$ cat src/rtl/instr_mem_loader_pkg.sv
// rtl/instr_mem_loader_pkg.sv - shared constants and helpers for the instruction memory loader
package instr_mem_loader_pkg;

   // Loader FSM encodings; kept as plain vectors so they match legacy encodings bit for bit
   localparam logic [2:0] S_CNT_HI = 3'd0;
   localparam logic [2:0] S_CNT_LO = 3'd1;
   localparam logic [2:0] S_DATA   = 3'd2;
   localparam logic [2:0] S_DONE   = 3'd3;
   localparam logic [2:0] S_ERROR  = 3'd4;

   // Stream layout: 2 header bytes of word count, then 4 bytes per instruction word
   localparam int HDR_BYTES  = 2;
   localparam int WORD_BYTES = 4;

   // Byte address of a word index; the index is zero-extended before scaling
   function automatic logic [31:0] word_addr(input logic [15:0] idx);
      return 32'(idx) * 32'(WORD_BYTES);
   endfunction

endpackage

$ cat src/rtl/instr_mem_loader_if.sv
// rtl/instr_mem_loader_if.sv - byte stream in, memory write port and status out
interface instr_mem_loader_if #(
   parameter int CNT_W = 16
);
   logic             inByte_valid_unused_guard;
   logic [7:0]       inByte;
   logic             inByteValid;
   logic             inReload;
   logic             outWrEn;
   logic [31:0]      outWrAddr;
   logic [31:0]      outWrData;
   logic             outCpuHold;
   logic             outDone;
   logic             outError;
   logic [CNT_W-1:0] outWordsLoaded;

   // Loader side: consumes the byte stream, drives the memory write port and status
   modport slave (
      input  inByte, inByteValid, inReload,
      output outWrEn, outWrAddr, outWrData, outCpuHold, outDone, outError, outWordsLoaded
   );

   // Source side: byte producer plus the consumer of the write port and status
   modport master (
      output inByte, inByteValid, inReload,
      input  outWrEn, outWrAddr, outWrData, outCpuHold, outDone, outError, outWordsLoaded
   );
endinterface

$ cat src/rtl/instr_mem_loader_byte_assembler.sv
// rtl/instr_mem_loader_byte_assembler.sv - packs big-endian bytes into 32-bit words
module instr_mem_loader_byte_assembler (
   input  logic        clk,
   input  logic        reset,
   input  logic        clear,
   input  logic [7:0]  byte_in,
   input  logic        byte_valid,
   output logic        word_ready,
   output logic [31:0] word
);

   // Only the first three bytes of a word need storing; the fourth is used as it arrives
   logic [23:0] shift;
   logic [1:0]  idx;

   // Ready and word are combinational so the caller can register them into a one-cycle pulse
   assign word_ready = byte_valid && (idx == 2'd3);
   assign word       = {shift, byte_in};

   // Shift in MSB-first bytes; clear drops any partial word on reset or reload
   always_ff @(posedge clk or posedge reset) begin
      if (reset) begin
         shift <= '0;
         idx   <= '0;
      end else if (clear) begin
         shift <= '0;
         idx   <= '0;
      end else if (byte_valid) begin
         shift <= {shift[15:0], byte_in};
         idx   <= idx + 2'd1;
      end
   end

endmodule

$ cat src/rtl/instr_mem_loader.sv
// rtl/instr_mem_loader.sv - loads a counted byte stream into instruction memory and holds the CPU
module instr_mem_loader
   import instr_mem_loader_pkg::*;
#(
   parameter int MEM_DEPTH = 256,
   parameter int CNT_W     = 16
) (
   input  logic clk,
   input  logic reset,
   instr_mem_loader_if.slave bus
);

   logic [2:0]       state;
   logic [7:0]       cnt_hi;
   logic [CNT_W-1:0] word_count;
   logic [CNT_W-1:0] words;
   logic [CNT_W-1:0] hdr_count;
   logic             wr_en;
   logic [31:0]      wr_addr;
   logic [31:0]      wr_data;
   logic             hold;
   logic             done;
   logic             error;

   logic             asm_valid;
   logic             asm_clear;
   logic             asm_ready;
   logic [31:0]      asm_word;

   assign hdr_count = CNT_W'({cnt_hi, bus.inByte});

   // The assembler only runs in S_DATA; once all N words are counted, trailing bytes are dropped
   assign asm_clear = (state != S_DATA);
   assign asm_valid = bus.inByteValid && (state == S_DATA) && (words != word_count);

   instr_mem_loader_byte_assembler u_asm (
      .clk        (clk),
      .reset      (reset),
      .clear      (asm_clear),
      .byte_in    (bus.inByte),
      .byte_valid (asm_valid),
      .word_ready (asm_ready),
      .word       (asm_word)
   );

   assign bus.outWrEn        = wr_en;
   assign bus.outWrAddr      = wr_addr;
   assign bus.outWrData      = wr_data;
   assign bus.outCpuHold     = hold;
   assign bus.outDone        = done;
   assign bus.outError       = error;
   assign bus.outWordsLoaded = words;

   // Header parse, write pulse generation, word counting and done/error status
   always_ff @(posedge clk or posedge reset) begin
      if (reset) begin
         state      <= S_CNT_HI;
         cnt_hi     <= '0;
         word_count <= '0;
         words      <= '0;
         wr_en      <= 1'b0;
         wr_addr    <= '0;
         wr_data    <= '0;
         hold       <= 1'b1;
         done       <= 1'b0;
         error      <= 1'b0;
      end else begin
         wr_en <= 1'b0;
         case (state)
            S_CNT_HI: begin
               if (bus.inByteValid) begin
                  cnt_hi <= bus.inByte;
                  state  <= S_CNT_LO;
               end
            end
            S_CNT_LO: begin
               if (bus.inByteValid) begin
                  word_count <= hdr_count;
                  if (hdr_count == '0) begin
                     state <= S_DONE;
                     done  <= 1'b1;
                     hold  <= 1'b0;
                  end else if (hdr_count > CNT_W'(MEM_DEPTH)) begin
                     state <= S_ERROR;
                     error <= 1'b1;
                  end else begin
                     state <= S_DATA;
                  end
               end
            end
            S_DATA: begin
               // The pulse is registered here, so the count advances in the pulse cycle itself
               if (asm_ready) begin
                  wr_en   <= 1'b1;
                  wr_data <= asm_word;
                  wr_addr <= word_addr(16'(words));
                  words   <= words + CNT_W'(1);
               end
               // Finish one cycle after the last pulse, when the count has reached N
               if (wr_en && (words == word_count)) begin
                  state <= S_DONE;
                  done  <= 1'b1;
                  hold  <= 1'b0;
               end
            end
            S_DONE, S_ERROR: begin
               if (bus.inReload) begin
                  state <= S_CNT_HI;
                  hold  <= 1'b1;
                  done  <= 1'b0;
                  error <= 1'b0;
                  words <= '0;
               end
            end
            default: state <= S_CNT_HI;
         endcase
      end
   end

endmodule
$ cat src/flat_wrapper.sv
// flat-port wrapper written by rule: the top's interface ports become plain ports
module instr_mem_loader_flat import instr_mem_loader_pkg::*;
#(
   parameter int MEM_DEPTH = 256,
   parameter int CNT_W     = 16
)
  (clk, reset, bus_inByte, bus_inByteValid, bus_inReload, bus_outWrEn, bus_outWrAddr, bus_outWrData, bus_outCpuHold, bus_outDone, bus_outError, bus_outWordsLoaded);
  instr_mem_loader_if #(.CNT_W(CNT_W)) bus_i ();
  input  logic clk;
  input  logic reset;
  input wire logic [$bits(bus_i.inByte)-1:0] bus_inByte;
  input wire logic [$bits(bus_i.inByteValid)-1:0] bus_inByteValid;
  input wire logic [$bits(bus_i.inReload)-1:0] bus_inReload;
  output wire logic [$bits(bus_i.outWrEn)-1:0] bus_outWrEn;
  output wire logic [$bits(bus_i.outWrAddr)-1:0] bus_outWrAddr;
  output wire logic [$bits(bus_i.outWrData)-1:0] bus_outWrData;
  output wire logic [$bits(bus_i.outCpuHold)-1:0] bus_outCpuHold;
  output wire logic [$bits(bus_i.outDone)-1:0] bus_outDone;
  output wire logic [$bits(bus_i.outError)-1:0] bus_outError;
  output wire logic [$bits(bus_i.outWordsLoaded)-1:0] bus_outWordsLoaded;
  assign bus_i.inByte = bus_inByte;
  assign bus_i.inByteValid = bus_inByteValid;
  assign bus_i.inReload = bus_inReload;
  assign bus_outWrEn = bus_i.outWrEn;
  assign bus_outWrAddr = bus_i.outWrAddr;
  assign bus_outWrData = bus_i.outWrData;
  assign bus_outCpuHold = bus_i.outCpuHold;
  assign bus_outDone = bus_i.outDone;
  assign bus_outError = bus_i.outError;
  assign bus_outWordsLoaded = bus_i.outWordsLoaded;
  instr_mem_loader #(.MEM_DEPTH(MEM_DEPTH), .CNT_W(CNT_W)) u_core (.clk(clk), .reset(reset), .bus(bus_i));
endmodule
$ cat config.mk
export PLATFORM = asap7
export DESIGN_NAME = instr_mem_loader_flat
export DESIGN_NICKNAME = d
export VERILOG_FILES = /design/src/rtl/instr_mem_loader_pkg.sv /design/src/rtl/instr_mem_loader_if.sv /design/src/rtl/instr_mem_loader_byte_assembler.sv /design/src/rtl/instr_mem_loader.sv /design/src/flat_wrapper.sv
export SDC_FILE = /design/constraint.sdc
export NUM_CORES = 1
export LEC_CHECK = 0
export ABC_AREA = 1
export BUFFER_PORTS_ARGS = -buffer_cell BUFx4_ASAP7_75t_R
export CAP_MARGIN = 20
export CORE_ASPECT_RATIO = 0.75
export CORE_MARGIN = 3
export CORE_UTILIZATION = 59
export CORNER = TC
export CTS_CLUSTER_SIZE = 40
export DETAILED_ROUTE_END_ITERATION = 12
export HOLD_SLACK_MARGIN = 3.0
export PLACE_DENSITY = 0.91
export SYNTH_ARGS = -nofsm -noshare
export SYNTH_HDL_FRONTEND = slang
export SYNTH_SLANG_ARGS = --single-unit
$ cat constraint.sdc
# times in ps, capacitances in fF
create_clock -name clk -period 700 [get_ports clk]
set_clock_uncertainty 5 [all_clocks]
set_input_delay 70 -clock clk [delete_from_list [all_inputs] [get_ports clk]]
set_output_delay 70 -clock clk [all_outputs]
set_load 0.5 [all_outputs]
; Word level (Yosys, flattened, before mapping)
; Cells that the tools add are included.
[totals]
reg_bits = 121
latch_bits = 0
ram_bits = 0
mem_bits_ro = 0
in_bits = 12
output_inout_bits = 84
wordCells = 79
memories = 0
[classes]
addsub = 2
n_mul = 0
n_div = 0
n_lt_le_gt_ge = 1
eq_ne = 16
shift = 0
n_mux = 30
n_bitwise = 0
n_reduce_logical = 18
[ops]
columns = op, count
row1 = 24-bit 2-to-1 mux, 2
row2 = 16-bit 2-to-1 mux, 2
row3 = 16-bit case mux with 2 select lines, 1
row4 = 3-bit 2-to-1 mux, 6
row5 = 16-bit by 1-bit adder with 16-bit output (second input constant), 1
row6 = 16-bit == test, 1
row7 = 16-bit by 9-bit greater-than comparator with 1-bit output (second input constant), 1
row8 = 16-bit logical NOT, 1
row9 = 16-bit inequality test, 1
row10 = 1-bit 2-to-1 mux, 13
row11 = 3-bit case mux with 4 select lines, 1
row12 = 2-bit inequality test (second input constant), 5
row13 = 5-bit AND reduction, 2
row14 = 3-bit by 2-bit == test with 1-bit output (second input constant), 2
row15 = 2-bit by 1-bit inequality test with 1-bit output (second input constant), 3
row16 = 1-bit case mux with 3 select lines, 2
row17 = 2-bit AND reduction, 3
row18 = 2-bit nonzero test, 3
row19 = 1-bit logical AND, 4
row20 = 2-bit 2-to-1 mux, 2
row21 = 4-bit AND reduction, 1
row22 = 3-bit by 1-bit == test with 1-bit output (second input constant), 1
row23 = 3-bit == test (second input constant), 1
row24 = 3-bit logical NOT, 1
row25 = other kinds (7), 7

; Logic depth before layout (Yosys ltp)
; Gate-level depths: netlist (run 1).
[depth]
depth_word = 6
ltp_mapped = 11
mapped_depth_nobuf = 9

; Modules after synthesis
; From an unflattened synthesis (run 1), not the netlist that was laid out.
[hier_totals]
cells_unflattened = 640
area_unflattened_um2 = 91.140
[modules_own_cells]
columns = module, instances, cells_each, area_per_inst_um2, seq_area_each_um2
row1 = instr_mem_loader, 1, 532, 73.804, 36.013
row2 = instr_mem_loader_byte_assembler, 1, 108, 17.336, 9.856

; Worst setup path after synthesis (run 1)
; OpenSTA, ideal clock, no wires.
[synth_path]
path_kind = register to register
startpoint = register u_core.words[5] (netlist: u_core.bus.outWordsLoaded[5])
endpoint = register u_core.wr_addr[17] (netlist: u_core.bus.outWrAddr[17])
setup_time_ps = 26.9
t_arrival_ps = 297.7
slack_ps = 370.4
stages_incl_launch_ff = 11
path_buffers = 2
path_cell_list = DFFASRHQNx1 > XOR2x2 > NOR2x1 > NAND2x1 > NOR2x1 > AO21x1 > BUFx4f > NOR2x2 > BUFx3 > NAND2x1 > OAI21x1
[synth_between]
elab_chain_cells = 4
[synth_lines]
columns = item, line_no
row1 = "start, declared", instr_mem_loader.sv:16  ; logic [CNT_W-1:0] words;
row2 = "start signal, assigned", instr_mem_loader.sv:97  ; words <= words + CNT_W'(1);
row3 = 16-bit inequality test, instr_mem_loader.sv:34  ; assign asm_valid = bus.inByteValid && (state == S_DATA) && (words != word_count);
row4 = 1-bit logical AND, instr_mem_loader.sv:34
row5 = 1-bit logical AND, instr_mem_loader_byte_assembler.sv:17  ; assign word_ready = byte_valid && (idx == 2'd3);
row6 = 2-bit AND reduction (no line), --
row7 = "end signal, assigned", instr_mem_loader.sv:96  ; wr_addr <= word_addr(16'(words));
row8 = "end, declared", instr_mem_loader.sv:19  ; logic [31:0] wr_addr;
; Every way passes these cells.
; A chain may end at the register's enable or synchronous reset.

; Worst setup path in the final report (run 1)
[layout_path]
startpoint = register u_core.words[1] (netlist: u_core.bus.outWordsLoaded[1])
endpoint = register u_core.wr_data[8] (netlist: u_core.bus.outWrData[8])
[layout_between]
elab_chain_cells = 4
[layout_lines]
columns = item, line_no
row1 = 16-bit inequality test, instr_mem_loader.sv:34
row2 = 1-bit logical AND, instr_mem_loader.sv:34
row3 = 1-bit logical AND, instr_mem_loader_byte_assembler.sv:17
row4 = 2-bit AND reduction (no line), --
row5 = "end signal, assigned", instr_mem_loader.sv:95  ; wr_data <= asm_word;
row6 = "end, declared", instr_mem_loader.sv:20  ; logic [31:0] wr_data;
; Every way passes these cells.

==> results.md, run 1 <==
- The destination of the worst register-to-register timing path is u_core.bus.outWrData[8].
- The first global-routing pass estimated 3020 microns of wire.
- In this run the deepest clock path goes through 2 buffers.
- The completed layout was analyzed and its total power is 0.000809 W.
- The unique cell type count in the Yosys netlist is 28.
- The sum of net half-perimeters after detailed placement is 1460 microns.
- The number of I/O pins is 96.
- The highest net fanout along the worst path is 32.
- The endpoint required time on the critical path is 753 ps.
- The final-report hold violation count is 0.
- Clock latency on the worst-skew pair, taken at its later pin, is 84 ps.
- The global-route usage over all layers is 0.0673.
- The number of input and output port buffers inserted is 79.
- Tracing the worst setup path back leads to its startpoint at u_core.bus.outWordsLoaded[1].
- The first detailed-routing pass ran for 4 iterations.
- The cell leakage power is 86.2 nW.
- Clock tree synthesis selected as its root buffer the cell BUFx4.
- The placement row count is 39.
- The max-slew violation total from the final report came to 0.
- The final design instance area without fill is 111 sq um.
- After global routing the overflow that remains totals 0.
- The die is 16.9 microns tall.
- Once detail routing completed, the nets flagged for antenna violations numbered 0.
- In the detailed route, the total length drawn on M3 is 897 microns.
- The fraction of final layout cells with drive strength greater than 1 is 0.209.
- The number of stages on the worst setup path is 8.
- The longest individual stage delay on the worst path is 101 ps.
- The synthesis-stage register bit count is 121.
- The number of global-route vias before repair is 5616.
- The portion of synthesized cell area occupied by the leading cell type is 0.492.
- Across all register-to-register paths, the minimum setup slack is 180 ps.
- The routed design could run at a clock period as short as 520 ps.
- The signal on the critical path passes through XOR2x1 -> NOR2x1 -> NAND2x1 -> NOR2x1 -> AO21x1 -> NOR2x2 -> INVx4 -> OAI21x1.
- The area enclosed by the die boundary is 347 sq um.
- At the end of routability-driven placement, the weighted congestion stood at 0.569.
- The final wirelength is 1900 microns.
- The total area inside the core boundary comes to 152 sq um.
- In the routed design, unresolved DRC markers number 0.
- Setup repair after global routing left no endpoint under its margin.
- In this run the critical register-to-register path is launched from u_core.bus.outWordsLoaded[1].
- The worst register-to-register path has a depth of 8.
- TritonCTS built the clock tree.
- The number of warning messages in the yosys log is 1.
- By area the synthesized netlist is led by DFFASRHQNx1, NAND2x1, OAI21x1.
- VDD sags by at most 2940 uV.
- The routed length on M2 is 641 microns.
- Entering global routing, the biggest net connects 64 pins.
- Buffers inserted to repair hold after CTS numbered 0.
- The cell with the largest stage delay on the worst path is NOR2x2.
- Clock-pin slew was measured on the worst setup and hold paths at 14 ps.
- The fraction of the yosys area taken by sequential cells is 0.492.
- The routed layout has 6064 vias.
- After technology mapping, the gate count stands at 624.
- For the worst setup path, the data arrival time is 573 ps.
- The die is 20.5 microns wide.
- The detailed router finished its first iteration with 174 violations.
- DFFASRHQNx1 takes more of the synthesized area than any other cell.
- The initial utilization of the core area, before any placement, comes to 0.612.
- The start-to-end type of the worst setup path is reg2reg.
- Max-cap violations in this run came to 0.
- The post-detailed-route wirelength per cell is 2.10 microns.
- The flow ran to the end, and the final reports show no timing, DRC or antenna violations.
- The cell area that synthesis handed to floorplanning was 93.3 sq um.
- The number of levels the H-tree was split into is 4.
- The critical path ends at u_core.bus.outWrData[8].
- In this run the tightest slew margin relative to its limit is 0.140.
- Together, buffers and inverters on the worst path number 1.
- For this run, the share of the core covered by cells in the final layout is 0.730.
- The worst min-delay path class is in2reg.
- The kind of start point of the critical path is a flop.
- The final sum of negative setup slack is 0 ps.
- Counting stages on the worst path, the most repeated cell is NOR2x1.
- The mean number of vias per cell is 6.71.
- The M4 layer wire length in the routed design is 304 microns.
- The mean cell area of the mapped netlist is 0.150 sq um.
- The share of the cycle needed by the critical path after routing is 0.743.
- In the final design database the tool counted 826 nets.
- The number of setup violations in the final report is 0.
- The number of clock buffers added by TritonCTS is 17.
- From synthesis to final layout, the design area changed by 19.3%.
- The power per cell area is 7270 nW/um^2.
- The most used flip-flop cell after synthesis is DFFASRHQNx1.
- The post-synthesis async set-or-reset flop share is 1.00.
- The largest delay contributor family on the critical path is simple AND/OR/NAND/NOR gates.
- Summing all placed instances gives a cell area of 106 sq um.
- The number of fill cells in the layout is 704.
- The count of clock tree sinks is 121.
- The number of antenna diodes in the final layout is 0.
- In this run, post-CTS repair resized a total of 0 instances.
- The kind of end point of the critical path is a flop.
- The timing-limited maximum frequency is 1.92 GHz.
- At the pin with the least slew margin, the transition time is 275 ps.
- The number of buffers inserted to repair setup after CTS is 0.
## per-stage QoR
stage / hold WS (ps) / setup WS [ps] / instances
floorplan: 49.8 / 164 / 759
finish: 15.0 / 180 / 904
CTS: 13.9 / 199 / 904
global placement: 51.6 / 215 / 873
global route: 10.9 / 166 / 904
detailed placement: 52.0 / 206 / 873
## routing by layer
metal / global-route usage / share of wire
M7: 0 / 0
M6: 0 / 0
M5: 0.0152 / 0.028
M4: 0.0425 / 0.16
M3: 0.129 / 0.47
M2: 0.144 / 0.34
## state kept, by name, summed over array words and instances (netlist names)
name,cells
u_core.cnt_hi,8
u_core.bus.outWrAddr,16
u_core.u_asm.shift,24
u_core.word_count,16
u_core.bus.outDone,1
u_core.bus.outCpuHold,1
u_core.bus.outError,1
u_core.u_asm.idx,2
u_core.bus.outWrEn,1
u_core.bus.outWordsLoaded,16
u_core.bus.outWrData,32
u_core.state,3
## cell families (layout without fill, tap and decap cells)
group	after synthesis	in the layout	synth area share
compound gates	170	170	0.207
xor+xnor	38	38	0.0664
simple gates	149	149	0.147
buf+inv	144	211	0.0873
flops	121	121	0.492
other cells	2	137	0.000938
## layout by cell type, fill, tap and decap left out, drive strengths merged
master,instances
AOI21,9
OAI21,67
NOR2,30
AND4,5
TIEHI,121
NAND2,90
INV,103
TIELO,16
AND2,5
DFFASRHQN,121
AOI211,1
AND3,11
OAI22,32
NOR3,2
NAND3,5
OA21,20
XOR2,21
OR3,1
BUF,108
AO21,41
XNOR2,17
## power breakdown
group	leakage (nW)	switching, W	total, W	internal (W)
Clock	7.43	0.0000816	0.000223	0.000142
Combinational	57.3	0.000144	0.000282	0.000137
Sequential	21.5	0.0000550	0.000303	0.000248
Total	86.2	0.000281	0.000809	0.000527
## Yosys cell counts (2+ instances only)
master	instances
BUFx2	29
AND3x1	11
OAI22x1	32
AND2x2	5
INVx1	96
AOI21x1	9
XNOR2x2	17
NOR3x1	2
NOR2x1	29
OAI21x1	67
BUFx3	11
XOR2x1	7
XOR2x2	14
DFFASRHQNx1	121
AND4x1	5
BUFx4f	5
AO21x1	41
NAND3x1	5
OA21x2	20
NAND2x1	90
## layout make-up
cell class,count,area [sq um],share of cell area
Clock inverter,5,0.365,0.00328
Sequential cell,121,45.9,0.412
Multi-Input combinational cell,357,39.2,0.352
Inverter,98,4.37,0.0393
Clock buffer,26,4.83,0.0434
Tie cell,137,5.99,0.0538
Tap cell,78,2.27,0.0204
Timing Repair Buffer,82,8.38,0.0753
## worst min-delay path, delay by kind of cell
family	cells	cell delay, ps
buffers and inverters	1	25
and+or+nand+nor	1	14
AOI/OAI and AO/OA	1	8
## how the worst min path moves through the flow
stage               slack (ps)                     start  cells past startpoint                       end
finish                      15             bus_inByte[0]                      3   u_core.bus.outWrData[0]
CTS                         14             bus_inByte[0]                      3   u_core.bus.outWrData[0]
floorplan                   50  u_core.bus.outWrAddr[10]                      1  u_core.bus.outWrAddr[10]
detailed placement          52   u_core.bus.outWrData[1]                      1   u_core.bus.outWrData[1]
global route                11             bus_inByte[0]                      3   u_core.bus.outWrData[0]
global placement            52  u_core.bus.outWrAddr[14]                      1  u_core.bus.outWrAddr[14]
(Power assumes the default switching activity.)
==> run 2, diff against run 1 <==
==> constraint.sdc (replaced) <==
# times in ps, capacitances in fF
create_clock -name clk -period 480 [get_ports clk]
set_clock_uncertainty 5 [all_clocks]
set_input_delay 48 -clock clk [delete_from_list [all_inputs] [get_ports clk]]
set_output_delay 48 -clock clk [all_outputs]
set_load 0.5 [all_outputs]
==> run 2 against run 1 <==
Critical path depth increased by 1. Critical endpoint is now u_core.u_asm.shift[18]. Fmax increased by 29%. Core utilization increased by 0.95 points. Critical path type unchanged. Largest power group unchanged. Largest cell class unchanged.
==> results.md, run 2 (synthesized netlist as in run 1, its figures left out) <==
- The final antenna-violating net count is 0.
- The number of global-route vias before repair is 5652.
- The clock transition time at the flip-flop clock pins of the worst setup and hold paths is 15 ps.
- The minimum clock period is 403 ps.
- Dividing the detail-routed wire length by the instance count gives 2.09 microns.
- The number of input and output port buffers inserted is 79.
- The die covers 347 sq um.
- Counting the buffers created by CTS gives 17.
- After routing, the total negative slack on setup checks comes to 0 ps.
- The worst register-to-register path ends at u_core.u_asm.shift[18].
- In the final layout, the share of cells above drive strength 1 is 0.226.
- For this run, design rule violations remaining after detail routing come to 0.
- For this run, the detailed router's first-pass iteration total came to 4.
- The sequential cell fraction of total power is 0.372.
- The filler cells instantiated in the layout total 699.
- Summed over all cells, the static leakage comes to 88.1 nW.
- At the placement stage, the worst setup path has a slack of 92.7 ps.
- The number of setup violations in the final report is 0.
- The worst-case IR drop observed on VDD is 4180 uV.
- The max-slew violation total from the final report was 0.
- The source-to-sink clock delay at the later pin of the worst-skew pair is 84 ps.
- The share of total power dissipated in the clock network is 0.275.
- Dividing the detail-routed via count by the number of cells gives 6.60.
- In the layout the commonest cells are DFFASRHQNx1, TIEHIx1, INVx1.
- Of the total power, the share spent switching nets is 0.354.
- The combinational cell fraction of total power is 0.353.
- The total grt overflow is 0.
- Cell internal power was estimated by the tool at 0.000766 W.
- The number of violations reported at the end of detailed-routing iteration 0 is 159.
- The worst hold path passes through 4 cells.
- The count of antenna diodes in the layout is 0.
- The worst hold path terminates at u_core.bus.outWrData[0].
- The H-tree was split into 4 levels.
- The number of I/O pins is 96.
- The number of nets in the finished design is 843.
- The number of gates resized after CTS was 0.
- STA puts the critical path data arrival time at 454 ps.
- For flop-to-flop paths, the worst setup slack is 77 ps.
- The signed area change from the synthesized netlist to the final layout is 20.8%.
- In this run the horizontal extent of the chip is 20.5 microns.
- The final route contains 6083 vias.
- The startpoint of the lowest-slack hold path is bus_inByte[0].
- The worst setup path is launched from a flop.
- TritonCTS built the clock tree.
- The clock passes through at most 2 buffers.
- The final RePlAce weighted congestion is 0.570.
- Setup repair after global routing left no endpoint under its margin.
- The path depth of the worst reg2reg path is 9.
- The worst pin sits at a relative slew slack of 0.347.
- The root buffer cell chosen for the clock tree is BUFx4.
- The placement row count is 39.
- Derived from the worst setup path, the maximum achievable clock frequency is 2.48 GHz.
- The endpoint required time on the critical path is 531 ps.
- The run finished with clean final reports.
- Across the run, the number of max-cap violations was 0.
- The global-route usage over all layers is 0.0670.
- The wire length of the first global-routing pass is 3030 microns.
- The count of clock tree sinks is 121.
- The start-to-end type of the worst setup path is reg2reg.
- Detailed placement finished with a half-perimeter wire length of 1460 microns.
- The final-report hold violation count was 0.
- In this run the worst path has a maximum fanout of 25.
- The startpoint identified for the worst register-to-register timing path is u_core.bus.outWordsLoaded[1].
- At the pin with the least slew margin, the transition time is 209 ps.
- The worst setup path is captured at a flop.
- The power per cell area is 10500 nW/um^2.
- The worst min-delay path class is in2reg.
- The pin count of the biggest net entering global routing is 66.
- The final wirelength is 1920 microns.
- The register with the most flip-flops in the layout has 32 of them.
- The floorplan step set the die height to 16.9 microns.
- The area of the core is 152 sq um.
- The slack of the critical path is 77.3 ps.
- The initial core utilization is 0.612.
- Dividing the final minimum period by the clock period gives 0.839.
- The net switching component of the power is 0.000419 W.
==> run 2: layout make-up <==
cell class                 instances  area [sq um]  area share
clock buffer                      24          4.55      0.0404
clock inverter                     8         0.700     0.00621
inverter                          98          4.37      0.0388
multi-input combinational        357          39.2       0.348
sequential                       121          45.9       0.407
tap                               78          2.27      0.0202
tie                              137          5.99      0.0532
timing repair buffer              99          9.77      0.0867
==> run 2: routing by layer <==
metal  global-route usage  vias up  wire length [microns]
M1                      -     2236                      -
M2                  0.141     3343                    633
M3                  0.133      451                    942
M4                 0.0427       51                    303
M5                 0.0112        2                     44
M6                      0        0                      0
M7                      0        -                      0
==> run 2: worst max path at each step <==
stage                                 start                        to  slack [ps]  cells past startpoint
2_1_floorplan  u_core.bus.outWordsLoaded[5]  u_core.bus.outWrAddr[17]         150                     10
3_3_place_gp   u_core.bus.outWordsLoaded[7]    u_core.u_asm.shift[21]          99                      9
3_5_place_dp   u_core.bus.outWordsLoaded[1]    u_core.u_asm.shift[20]          93                      9
4_1_cts        u_core.bus.outWordsLoaded[1]    u_core.u_asm.shift[18]          84                      9
5_1_grt        u_core.bus.outWordsLoaded[1]     u_core.u_asm.shift[6]          65                      9
6_report       u_core.bus.outWordsLoaded[1]    u_core.u_asm.shift[18]          77                      9
==> run 2: through the flow <==
step	cells	utilization	total power, W	area [sq um]	hold slack [ps]
after floorplan	759	-	0.000772	99.2	49.8
after global placement	879	0.700	0.000851	107	51.4
after detailed placement	879	0.700	0.000863	107	52.0
after CTS	922	0.740	0.00119	113	8.23
after global routing	922	0.740	0.00122	113	8.00
final	922	0.740	0.00119	113	9.84
==> run 2: power by group through the flow <==
stage	logic, W	clock network (W)	registers (W)
after floorplan	0.000338	0	0.000434
after global placement	0.000407	0	0.000444
after detailed placement	0.000416	0	0.000446
after CTS	0.000420	0.000328	0.000441
after global routing	0.000440	0.000338	0.000447
final	0.000418	0.000326	0.000441
==> run 2: critical path, stage by stage, from the launching register on <==
cell and delay, ps:
DFFASRHQNx1 87, XOR2x1 40, NOR2x1 16, NAND2x1 12, NOR2x1 16, AO21x1 33
BUFx3 63, NAND2x1 16, BUFx3 50, OAI22x1 23
==> run 2: timing repair <==
action / 4_1_cts / 5_1_grt
setup buffers: 0 / 0
endpoints found under the hold margin: 61 / 0
hold buffers: 11 / 0
setup endpoints to repair: 0 / 0
==> run 3, diff against run 2 <==
==> constraint.sdc (replaced) <==
# times in ps, capacitances in fF
create_clock -name clk -period 380 [get_ports clk]
set_clock_uncertainty 5 [all_clocks]
set_input_delay 38 -clock clk [delete_from_list [all_inputs] [get_ports clk]]
set_output_delay 38 -clock clk [all_outputs]
set_load 0.5 [all_outputs]
==> run 3 against run 2 <==
Non-clock buffer count rose by 17. Sequential power increased by 26%. Cell area is 1.3% higher. Clock-buffer cell count shrank 3. Global-route usage rose by 0.18 points. Critical endpoint is now u_core.bus.outWrAddr[15]. Clock power is 25% higher. Combinational power up 28%. Routed wire length rose by 1.6%. Cell count up 1.8%. Core utilization is 0.95 points higher. Register-to-register slack worse by 61 ps. Worst hold slack worse by 2.7 ps.
==> results.md, run 3 (synthesized netlist as in run 1, its figures left out) <==
- In this run the critical register-to-register path is launched from u_core.bus.outWordsLoaded[12].
- The final-report hold violation count is 0.
- The detailed router finished its first iteration with 126 violations.
- Among all stages on the critical path, the largest delay is contributed by DFFASRHQNx1.
- The signed area change from the synthesized netlist to the final layout is 22.4%.
- The endpoint identified for the worst register-to-register timing path is u_core.bus.outWrAddr[15].
- For this configuration, the core starts out at a cell density of 0.612.
- The H-tree was split into 4 levels.
- VDD sags by at most 5770 uV.
- TritonCTS built the clock tree.
- Across every metal layer, demand over resource in global routing totals 0.0689.
- Routability-driven placement finished with a final weighted congestion of 0.576.
- The worst min-delay path class is in2reg.
- The worst hold-check slack is 7.16 ps.
- The count of antenna diodes in the layout is 0.
- The longest individual stage delay on the worst path is 78 ps.
- The initialized floorplan defines 39 standard-cell rows.
- Among cell families on the critical path, the largest total delay comes from simple AND/OR/NAND/NOR gates.
- The number of clock buffers inserted by TritonCTS is 17.
- The count of maximum capacitance violations is 0.
- For this run, design rule violations remaining after detail routing come to 0.
- The internal reg-to-reg setup slack is 17 ps.
- The kind of end point of the critical path is a flop.
- The post-cts repair resize count is 0.
- Traced cell by cell, the critical path runs through XOR2x2 -> NOR2x1 -> NAND2x1 -> NOR2x1 -> AO21x1 -> NOR2x2 -> BUFx3 -> NAND2x1 -> OAI21x1.
- The clock root buffer is BUFx4.
- The area of the core is 152 sq um.
- The tree built by TritonCTS fans out to 121 sinks.
- The max-slew violation total from the final report is 0.
- The number of nets in the finished design is 860.
- The sequential cells in the finished layout cover a total of 45.9 sq um.
- Setup violations remaining at the end of the flow were counted as 0.
- The data arrival time at the worst-slack endpoint is 418 ps.
- The path with the worst hold slack has its endpoint at u_core.u_asm.shift[0].
- The height of the chip is 16.9 microns.
- Entering global routing, the biggest net connects 61 pins.
- The startpoint identified for the worst hold timing path is bus_inByte[0].
- The minimum clock period is 363 ps.
- The clock power share is 0.272.
- The multi-input combinational cells in the finished layout cover a total of 39.2 sq um.
- Wires add up to 1950 microns.
- In the final layout, the share of cells above drive strength 1 is 0.242.
- The die covers 347 sq um.
- The first global-routing pass estimated 3100 microns of wire.
- For this design the total switching power over the nets is 0.000544 W.
- The number of global-route vias before repair was 5879.
- The overall die width is 20.5 microns.
- The first detailed-routing pass took 4 iterations.
- At the pin with the least slew margin, the transition time is 155 ps.
- The switching power share of the total is 0.362.
- Of the available clock period, the critical path in the final layout requires 0.957.
- Setup repair after global routing left no endpoint under its margin.
- The sum of net half-perimeters after detailed placement is 1460 microns.
- The endpoint required time on the critical path is 435 ps.
- After routing the design area is 114 sq um.
- The source-to-sink clock delay at the later pin of the worst-skew pair is 84 ps.
- The flip-flop count of the largest register, all copies and words added is 32.
- The power per cell area is 13200 nW/um^2.
- Along the worst hold path, the cell count comes to 4.
- The internal power is 0.000959 W.
- The final antenna-violating net count is 0.
- The post-detailed-route wirelength per cell is 2.08 microns.
- In the layout the commonest cells are DFFASRHQNx1, TIEHIx1, INVx1.
- The share of total power dissipated in sequential elements is 0.371.
- The kind of start point of the critical path is a flop.
- The mean number of vias per cell is 6.51.
- The number of fill cells in the layout is 670.
- The count of buffers added on input and output ports is 79.
- Once placement finished, the instance area stood at 107 sq um.
- In this run the worst path has a maximum fanout of 24.
- The path depth of the worst reg2reg path is 9.
- For this run, the top clock speed supported by timing is 2.75 GHz.
- The remaining max-slew budget at the tightest pin is 0.517.
- The start-to-end type of the worst setup path is reg2reg.
- Measured on the finished design, the core utilization comes to 0.749.
- The number of buffers and inverters on the critical path is 1.
- The total grt overflow is 0.
- The combinational cell fraction of total power is 0.357.
- In the final timing run, aggregate negative setup slack is 0 ps.
- The number of vias in the routed layout is 6117.
- The maximum clock insertion buffer count is 2.
- The number of I/O pins is 96.
- OpenSTA, run right after detailed placement, puts the worst setup slack at 23.1 ps.
- The run finished with clean final reports.
- The clock transition time at the flip-flop clock pins of the worst setup and hold paths is 15 ps.
- Summed over all cells, the static leakage comes to 89.6 nW.
- After layout, the worst setup slack is 16.5 ps.
[run 3: metrics by stage]
stage                     total power, W  std cells
after floorplan                 0.000976        759
after global placement           0.00108        884
after detailed placement         0.00110        884
after CTS                        0.00151        939
after global routing             0.00155        939
final                            0.00150        939
[run 3: metal layers]
metal,track usage,up-vias,wire [microns]
M7,0,-,0
M6,0,0,0
M5,0.0145,2,46
M4,0.0399,59,337
M3,0.135,483,945
M2,0.147,3303,625
M1,-,2270,-
[run 3: worst max path at each step]
stage                                              from                       end  depth (start not counted)
after global placement     u_core.bus.outWordsLoaded[0]  u_core.bus.outWrAddr[16]                          9
after CTS                  u_core.bus.outWordsLoaded[0]  u_core.bus.outWrAddr[15]                          9
after global routing       u_core.bus.outWordsLoaded[0]  u_core.bus.outWrAddr[15]                          9
after detailed placement   u_core.bus.outWordsLoaded[0]  u_core.bus.outWrAddr[15]                          9
final                     u_core.bus.outWordsLoaded[12]  u_core.bus.outWrAddr[15]                          9
after floorplan            u_core.bus.outWordsLoaded[5]  u_core.bus.outWrAddr[17]                         10
[run 3: area by class of cell]
class,count,area share
sequential,121,0.402
multi-input combinational,357,0.343
clock buffer,21,0.0361
tap,78,0.0199
timing repair buffer,116,0.0971
tie,137,0.0525
inverter,98,0.0383
clock inverter,11,0.0110
[run 3: what timing repair did]
item                      4_1_cts  5_1_grt
hold endpoints to repair       81        0
setup buffers                   0        0
hold buffers                   23        0
[run 3: tightest hold or removal path, cell delays in order]
cell and delay, ps:
BUFx2 15, BUFx4 26, INVx1 16, OAI22x1 13
[run 3: power groups by stage]
stage	registers [W]	clock network (W)	logic, W
after detailed placement	0.000564	0	0.000533
after global placement	0.000560	0	0.000523
after floorplan	0.000549	0	0.000427
final	0.000557	0.000409	0.000537
after CTS	0.000557	0.000411	0.000540
after global routing	0.000564	0.000424	0.000566
